[src/rtl/sint_window_max_pkg.sv]
// Shared types and sizing helpers for the signed window-maximum reducer.
package sint_window_max_pkg;

  localparam int DEF_WIDTH  = 3;
  localparam int DEF_WINDOW = 4;

  typedef enum logic {
    ACCUM = 1'b0,
    HOLD  = 1'b1
  } state_e;

  // Index width is at least one bit so a single-sample window still has a port.
  function automatic int idx_width(input int window);
    return (window > 2) ? $clog2(window) : 1;
  endfunction

endpackage

[src/rtl/sint_max_update.sv]
// Running-maximum update: signed strict greater-than, so ties keep the earliest index.
module sint_max_update
  import sint_window_max_pkg::*;
#(
  parameter int WIDTH = DEF_WIDTH,
  parameter int IDXW  = 1
) (
  input  logic [WIDTH-1:0] sample_i,
  input  logic [WIDTH-1:0] run_max_i,
  input  logic [IDXW-1:0]  run_idx_i,
  input  logic [IDXW-1:0]  count_i,
  input  logic             first_i,
  output logic [WIDTH-1:0] max_nxt_o,
  output logic [IDXW-1:0]  idx_nxt_o
);

  always_comb begin
    max_nxt_o = run_max_i;
    idx_nxt_o = run_idx_i;
    if (first_i) begin
      max_nxt_o = sample_i;
      idx_nxt_o = '0;
    end else if ($signed(sample_i) > $signed(run_max_i)) begin
      max_nxt_o = sample_i;
      idx_nxt_o = count_i;
    end
  end

endmodule

[src/rtl/sint_window_max.sv]
// Streaming reducer: emits the signed maximum and its index for every WINDOW accepted samples.
//   state | meaning
//   ACCUM | collecting samples of the current window, no result held
//   HOLD  | result presented on O/O_idx, waiting for O_ready
module sint_window_max
  import sint_window_max_pkg::*;
#(
  parameter int  WIDTH  = DEF_WIDTH,
  parameter int  WINDOW = DEF_WINDOW,
  localparam int IDXW   = idx_width(WINDOW)
) (
  input  logic             CLK,
  input  logic             RESET,
  input  logic [WIDTH-1:0] I,
  input  logic             I_valid,
  output logic             I_ready,
  output logic [WIDTH-1:0] O,
  output logic [IDXW-1:0]  O_idx,
  output logic             O_valid,
  input  logic             O_ready
);

  localparam logic [IDXW-1:0] LAST = IDXW'(WINDOW - 1);

  state_e           state_q, state_d;
  logic [IDXW-1:0]  count_q, count_d;
  logic [WIDTH-1:0] run_max_q, run_max_d;
  logic [IDXW-1:0]  run_idx_q, run_idx_d;
  logic [WIDTH-1:0] o_q, o_d;
  logic [IDXW-1:0]  o_idx_q, o_idx_d;

  logic             accept;
  logic             first;
  logic [WIDTH-1:0] max_nxt;
  logic [IDXW-1:0]  idx_nxt;

  // In HOLD a new sample can only enter in the same cycle the result is popped.
  assign I_ready = (state_q == ACCUM) || O_ready;
  assign accept  = I_valid && I_ready;
  assign first   = (state_q == HOLD) || (count_q == '0);

  sint_max_update #(
    .WIDTH (WIDTH),
    .IDXW  (IDXW)
  ) u_update (
    .sample_i  (I),
    .run_max_i (run_max_q),
    .run_idx_i (run_idx_q),
    .count_i   (count_q),
    .first_i   (first),
    .max_nxt_o (max_nxt),
    .idx_nxt_o (idx_nxt)
  );

  always_comb begin
    state_d   = state_q;
    count_d   = count_q;
    run_max_d = run_max_q;
    run_idx_d = run_idx_q;
    o_d       = o_q;
    o_idx_d   = o_idx_q;

    if ((state_q == HOLD) && O_ready) begin
      state_d = ACCUM;
    end

    if (accept) begin
      run_max_d = max_nxt;
      run_idx_d = idx_nxt;
      if (count_q == LAST) begin
        o_d     = max_nxt;
        o_idx_d = idx_nxt;
        count_d = '0;
        state_d = HOLD;
      end else begin
        count_d = count_q + IDXW'(1);
      end
    end
  end

  always_ff @(posedge CLK) begin
    if (RESET) begin
      state_q   <= ACCUM;
      count_q   <= '0;
      run_max_q <= '0;
      run_idx_q <= '0;
      o_q       <= '0;
      o_idx_q   <= '0;
    end else begin
      state_q   <= state_d;
      count_q   <= count_d;
      run_max_q <= run_max_d;
      run_idx_q <= run_idx_d;
      o_q       <= o_d;
      o_idx_q   <= o_idx_d;
    end
  end

  assign O       = o_q;
  assign O_idx   = o_idx_q;
  assign O_valid = (state_q == HOLD);

endmodule

[config.mk]
export PLATFORM = ihp-sg13g2
export DESIGN_NAME = sint_window_max
export DESIGN_NICKNAME = d
export VERILOG_FILES = /design/src/rtl/sint_window_max_pkg.sv /design/src/rtl/sint_max_update.sv /design/src/rtl/sint_window_max.sv
export SDC_FILE = /design/constraint.sdc
export NUM_CORES = 1
export LEC_CHECK = 0
export BUFFER_PORTS_ARGS = -buffer_cell sg13g2_buf_2
export CELL_PAD_IN_SITES_DETAIL_PLACEMENT = 0
export CELL_PAD_IN_SITES_GLOBAL_PLACEMENT = 2
export CORE_AREA = 18 18 81 84
export DETAILED_ROUTE_END_ITERATION = 12
export DIE_AREA = 0 0 99 102
export PLACE_DENSITY_LB_ADDON = 0.1
export SETUP_SLACK_MARGIN = 0.3
export SLEW_MARGIN = 20
export SYNTH_ARGS = -nofsm -noshare
export SYNTH_HDL_FRONTEND = slang
export SYNTH_SLANG_ARGS = --single-unit
[constraint.sdc]
create_clock -name CLK -period 1.8 [get_ports CLK]
set_input_delay 0.18 -clock CLK [delete_from_list [all_inputs] [get_ports CLK]]
set_output_delay 0.18 -clock CLK [all_outputs]
set_load 0.01 [all_outputs]
# Word level (Yosys, flattened, before mapping)
# Cells that the tools add are included.
[op_classes] n_mux=8 addsub=1 n_eq_ne=1 bitwise_logic=1 reduce_logical=6 magnitude_cmp=1
[op_table] operator="2-bit two-way mux" count=3
[op_table] operator="3-bit two-way mux" count=2
[op_table] operator="3-bit greater-than comparator" count=1
[op_table] operator="1-bit two-way mux" count=3
[op_table] operator="2-bit by 1-bit adder with 2-bit output, second input constant" count=1
[op_table] operator="2-bit == test, second input constant" count=1
[op_table] operator="1-bit logical AND" count=2
[op_table] operator="2-bit logical NOT" count=1
[op_table] operator="1-bit logical OR" count=2
[op_table] operator="2-bit AND reduction" count=1
[op_table] operator="1-bit NOT" count=1
[totals] ff_bits=13 wordCells=24 output_inout_bits=7 inputBits=7

# Depth between registers and ports, before layout
# Gate-level depths: netlist (run 1).
[depth] word_depth=4 mapped_depth=6 depth_no_buf=5

# Hierarchy
# A second synthesis (run 1) with hierarchy kept.
[hier_totals] cells_unflattened=91 hier_area_um2=1433.3
[by_module_without_submodules] module="sint_window_max" n_inst=1 cells_per_inst=64 seq_area_each_um2=636.9 area_per_inst_um2=1163.0
[by_module_without_submodules] module="sint_max_update" n_inst=1 cells_per_inst=27 seq_area_each_um2=0.0 area_per_inst_um2=270.2

# Worst setup path after synthesis (run 1)
# No wires, ideal clock.
[synth_timing] kind="reg2reg" startpoint="reg count_q[0]" endpoint="reg run_max_q[0]" setup_time_ns=0.122 stages_incl_launch_ff=5 path_buffers=0 slack_ns=0.872 synth_period_minus_slack_ns=0.928 arrival_time_ns=0.807 required_time_ns=1.678 cell_sequence="dfrbpq_1 o21ai_1 nor3_2 nor2_2 mux2_1"
[synth_via] elab_chain_len=3
[synth_rtl] element="from (decl)" line_no="sint_window_max.sv:26" text="logic [IDXW-1:0] count_q, count_d;"
[synth_rtl] element="from (signal assigned)" line_no="sint_window_max.sv:91" text="count_q <= count_d;"
[synth_rtl] element="2-bit logical NOT" line_no="sint_window_max.sv:40" text="assign first = (state_q == HOLD) || (count_q == '0);"
[synth_rtl] element="1-bit logical OR" line_no="sint_window_max.sv:40"
[synth_rtl] element="3-bit two-way mux" line_no="sint_max_update.sv:20" text="if (first_i) begin"
[synth_rtl] element="to (signal assigned)" line_no="sint_window_max.sv:92" text="run_max_q <= run_max_d;"
[synth_rtl] element="to (decl)" line_no="sint_window_max.sv:27" text="logic [WIDTH-1:0] run_max_q, run_max_d;"
# No other way between the ends.
# A chain may end at the register's enable or synchronous reset.

# Worst setup path after layout (run 1)
[layout_timing] startpoint="reg state_q, in the netlist O_valid" endpoint="reg o_q[2], in the netlist O[2]"
[layout_via] elab_chain_len=4 word_cells_on_any_way=6 classes_between="1 x mux; 1 x bitwise; 4 x reduce/logical"
[layout_rtl] element="from (decl)" line_no="sint_window_max.sv:25" text="state_e state_q, state_d;"
[layout_rtl] element="from (signal assigned)" line_no="sint_window_max.sv:90" text="state_q <= state_d;"
[layout_rtl] element="1-bit NOT" line_no="sint_window_max.sv:38" text="assign I_ready = (state_q == ACCUM) || O_ready;"
[layout_rtl] element="1-bit logical OR" line_no="sint_window_max.sv:38"
[layout_rtl] element="1-bit logical AND" line_no="sint_window_max.sv:39" text="assign accept = I_valid && I_ready;"
[layout_rtl] element="2-bit AND reduction (no source line)"
[layout_rtl] element="to (signal assigned)" line_no="sint_window_max.sv:87" text="o_q <= '0;"
[layout_rtl] element="to (signal assigned)" line_no="sint_window_max.sv:94" text="o_q <= o_d;"
[layout_rtl] element="to (decl)" line_no="sint_window_max.sv:29" text="logic [WIDTH-1:0] o_q, o_d;"
# Several ways; a longest one is shown, not always the timed one.

==> results of run 1 <==
[stage by stage]
step | power (W) | setup WS [ns] | hold WS [ns] | utilization [%] | instance area (um2)
after CTS | 0.000569 | 0.656 | 0.175 | 37.3 | 1500
after global routing | 0.000588 | 0.554 | 0.177 | 37.3 | 1500
after global placement | 0.000478 | 0.591 | 0.282 | 36.5 | 1460
final | 0.000561 | 0.674 | 0.183 | 37.3 | 1500
after floorplan | 0.000466 | 0.872 | 0.238 | - | 1380
after detailed placement | 0.000477 | 0.637 | 0.289 | 36.5 | 1460
[state kept, by name (all words and copies together), names as in the netlist]
| signal | count |
|---|---|
| run_idx_q | 2 |
| O_valid | 1 |
| O_idx | 2 |
| run_max_q | 3 |
| O | 3 |
| count_q | 2 |
[Yosys cell counts]
library cell  number
or2_1              1
nand2_1            4
inv_1              2
dfrbpq_1          13
nor4_2             5
tiehi              1
nor2b_1            7
nand2b_1           3
buf_1              1
nor3_2             1
inv_2              1
nand3_1            1
nor2_1             4
and4_1             1
nor3_1             3
o21ai_1            8
nor2b_2            1
nand4_1            3
buf_4              1
xor2_1             2
mux2_1             2
a21oi_1            6
nor2_2             1
buf_8              1
[final timing paths]
kind	cells after the start	end
worst max-delay path	5	O[2]
worst min-delay path	2	run_idx_q[0]
worst max register to register	5	O[2]
worst min register to register	2	O_idx[0]
[logic make-up after synthesis]
family                 share of synthesized area, %
other                                         0.563
XOR/XNOR                                       2.25
multiplexers                                   2.81
buffers and inverters                          4.92
AND/OR/NAND/NOR                                30.2
AO/OA/AOI/OAI                                  9.85
flip-flops                                     49.4
[worst max-delay path, cell delays in order (launching register included)]
cell and delay (ns):
dfrbpq_1 0.21, nand2b_1 0.10, nand4_1 0.26, buf_1 0.21, o21ai_1 0.12, nor2b_1 0.10
[cell type report]
class	instances	area, um2
Fill cell	274	2510
Sequential cell	13	637
Multi-Input combinational cell	53	582
Timing Repair Buffer	15	132
Tie cell	13	94.3
Clock buffer	3	27.2
Inverter	3	18.1
Clock inverter	1	5.44
[per-layer routing]
| layer | up-vias | track usage, % |
|---|---|---|
| Metal5 | - | 0 |
| Metal4 | 0 | 0 |
| Metal3 | 8 | 5.69 |
| Metal2 | 255 | 7.85 |
| Metal1 | 309 | - |
[where the power goes]
group          switching [W]  total [W]  internal, W
clock              0.0000577  0.0000930    0.0000352
sequential        0.00000848   0.000411     0.000403
combinational      0.0000331  0.0000572    0.0000241
total              0.0000992   0.000561     0.000462
==> summary.txt, run 1 <==
Clock transition at path regs = 0.08 ns
commonest non-fill, non-tap cell in the layout = buf_2
headroom to the max-slew limit = 86.9%
wire length on Metal2 = 1110 um
cts hold-fix bufs = 0
Syn Inst Count = 73
clk buf depth = 2
GP Congestion = 0.455
syn_area_per_cell = 17.7 um2
crit start category = register
die extent in x = 99 um
leakage power total = 158 nW
Vias = 572
Clock Sinks = 13
cts repair resizes = 0
H-tree levels = 1
layout net count = 109
CTS Root Cell = buf_2
crit path DAT = 1.18 ns
max-fanout violation count = 0
Area contributors post-synth = dfrbpq_1, nor4_2, o21ai_1
FF-to-FF Start = O_valid
CP max FO = 8
Setup CP Type = register to register
post-DP HPWL = 1750 um
yosys warns = 1
min-delay src = RESET
Peak Freq = 888 MHz
n_taps = 0
Metal3 WL = 1030 um
# IOs = 14
Synth Register Bits = 13
Mapped Area = 1290 um2
wire length per cell = 21.5 um
Syn-to-layout area delta = 16.0%
Worst-Skew Late Latency = 0.17 ns
Final Critical Period = 1.13 ns
final setup fails = 0
Iteration-0 DRC Markers = 23
CP Data Required Time = 1.86 ns
core box area = 4010 um2
I/O Buffers = 13
PD cells = 375 nW/um2
Post-Route WL = 2170 um
CTS tree = built
wire length on Metal4 = 32 um
effective utilization at floorplan = 32.2%
Final period util = 62.6%
crit path launch = O_valid
unrepaired setup endpoints after global routing = false
total negative slack = 0 ns
die height = 102 um
initial antenna violation count = 0
Max Cap Violations = 0
FP Rows = 17
layout cell share with drive strength beyond 1 = 24.8%
total track usage = 3.34%
most frequent cells in the layout = buf_2, dfrbpq_1, tiehi
CTS Buf Count = 3
placed cells = 97
worst min path class = primary input to register
Die Footprint = 10100 um2
drt pass-1 iters = 4
Final ANT Viol Nets = 0
status = complete, no violations
Seq/Total Area, Yosys = 49.4%
vias per cell = 5.66
final non-filler cell total = 101
top sig layer = Metal4
Final Hold Viols = 0
DRC Markers = 0
CP endpoint kind = register
Final Slew Violations = 0
Setup Skew = 0.00679 ns
vias in the first global route = 633
synth unique cells = 24
total grt overflow = 0
leading area contributor after synthesis = dfrbpq_1
Synth top area share = 49.4%
global-route wire length before repair = 3630 um
Post-CTS Setup Bufs = 0
Reg2Reg Setup Slack = 0.67 ns
Ant. Diodes = 0
Worst VDD drop = 1.25 mV
largest net degree at the start of global routing = 9
Slew @ Worst Pin = 0.329 ns
(Power assumes the default switching activity.)
==> run 2: changes to the inputs <==
==> constraint.sdc (replaced) <==
create_clock -name CLK -period 1.1 [get_ports CLK]
set_input_delay 0.11 -clock CLK [delete_from_list [all_inputs] [get_ports CLK]]
set_output_delay 0.11 -clock CLK [all_outputs]
set_load 0.01 [all_outputs]
==> summary.txt, run 2 (synthesis gave the netlist of run 1 again) <==
most frequent cells in the layout = buf_2, buf_1, tiehi
Peak Freq = 1060 MHz
FP Rows = 17
CP max FO = 4
Syn-to-layout area delta = 35.7%
Metal2 Usage GRT = 8.84%
final non-filler cell total = 127
layout net count = 135
WHS Endpoint = O[2]
layout cell share with drive strength beyond 1 = 33.1%
total negative slack = 0 ns
CP endpoint kind = register
crit path DAT = 1.01 ns
Final ANT Viol Nets = 0
reg2reg path depth = 6
leakage power total = 148 nW
largest net degree at the start of global routing = 9
Worst VDD drop = 7.63 mV
DRC Markers = 0
unrepaired setup endpoints after global routing = true
commonest non-fill, non-tap cell in the layout = buf_2
CP max stage delay = 0.21 ns
GP Congestion = 0.455
CP dominant cell by count = nor4_2
crit path launch = run_max_q[2]
Hold Slack = 0.107 ns
I/O Buffers = 13
placed cells = 99
effective utilization at floorplan = 32.2%
total grt overflow = 0
CP Data Required Time = 1.17 ns
Clock transition at path regs = 0.08 ns
Ant. Diodes = 0
Post-DP Area = 1480 um2
vias per cell = 5.00
FF-to-FF Start = run_max_q[2]
max-fanout violation count = 0
PD cells = 556 nW/um2
Final period util = 85.5%
Setup Skew = 0.00216 ns
status = complete, no violations
# IOs = 14
cts hold-fix bufs = 0
Final Slew Violations = 0
Setup CP Type = register to register
wire length per cell = 18.7 um
headroom to the max-slew limit = 93.1%
Final Hold Viols = 0
Vias = 635
post-DP HPWL = 1660 um
CTS tree = built
GRT Max-Usage Layer = Metal2
Final Critical Period = 0.941 ns
final setup fails = 0
Worst R2R End = O[1]
crit start category = register
n_taps = 0
Post-Route WL = 2380 um
vias in the first global route = 642
Slowest cell on crit path = dfrbpq_2
Iteration-0 DRC Markers = 48
CTS Root Cell = buf_2
die extent in x = 99 um
Die Footprint = 10100 um2
Metal3 Track Usage GR = 5.61%
H-tree levels = 1
crit path cell chain = nor2b_2 -> o21ai_1 -> or2_2 -> buf_4 -> nor4_2 -> nor4_2
total track usage = 3.54%
Clock Sinks = 13
global-route wire length before repair = 3820 um
Hold Path Stages = 2
core box area = 4010 um2
min-delay src = RESET
clk buf depth = 2
worst min path class = primary input to register
initial antenna violation count = 0
Max Cap Violations = 0
die height = 102 um
Worst-Skew Late Latency = 0.18 ns
CTS Buf Count = 3
Slew @ Worst Pin = 0.172 ns
Metal4 global-route usage = 0%
design area = 1750 um2
drt pass-1 iters = 4
Reg2Reg Setup Slack = 0.16 ns
==> run 2: area by class of cell <==
class | count | area, um2
Clock inverter | 1 | 5.44
Tie cell | 13 | 94.3
Clock buffer | 3 | 27.2
Sequential cell | 13 | 648
Fill cell | 259 | 2260
Multi-Input combinational cell | 53 | 593
Timing Repair Buffer | 41 | 361
Inverter | 3 | 21.8
==> run 2: per-layer routing <==
| layer | vias to the layer above | wire (um) |
|---|---|---|
| Metal5 | - | 0 |
| Metal4 | 0 | 63 |
| Metal3 | 5 | 1050 |
| Metal2 | 270 | 1260 |
| Metal1 | 360 | - |
==> run 2: what timing repair did <==
| item | 4_1_cts | 5_1_grt |
|---|---|---|
| setup buffers | 16 | 8 |
| pin swaps | 15 | 10 |
| endpoints found under the setup margin | 11 | 13 |
| gates resized for setup | 7 | 5 |
==> run 2: how the worst max path moves through the flow <==
stage / to / slack (ns)
after floorplan: run_max_q[0] / 0.20
after global placement: run_idx_q[0] / 0.13
after detailed placement: run_idx_q[0] / 0.12
after CTS: run_idx_q[1] / 0.18
after global routing: O_idx[1] / 0.08
final: O[1] / 0.16
==> run 2: stage by stage <==
| stage | total power, W | setup WS [ns] | util [%] |
|---|---|---|---|
| final | 0.000973 | 0.159 | 43.7 |
| after floorplan | 0.000764 | 0.195 | - |
| after detailed placement | 0.000784 | 0.123 | 37.0 |
| after global placement | 0.000786 | 0.128 | 37.0 |
| after CTS | 0.000969 | 0.180 | 41.7 |
| after global routing | 0.00102 | 0.0767 | 43.7 |
==> run 2: critical path, delay by kind of cell, from the launching register on <==
family                 cells  cell delay, ns
AOI/OAI and AO/OA          1            0.09
buffers and inverters      1            0.09
DFF                        1            0.21
and+or+nand+nor            4            0.44
==> run 2: power by group <==
| group | internal [W] | switching (W) | total [W] |
|---|---|---|---|
| sequential | 0.000662 | 0.00000981 | 0.000672 |
| combinational | 0.0000705 | 0.0000684 | 0.000139 |
| clock | 0.0000578 | 0.000104 | 0.000162 |
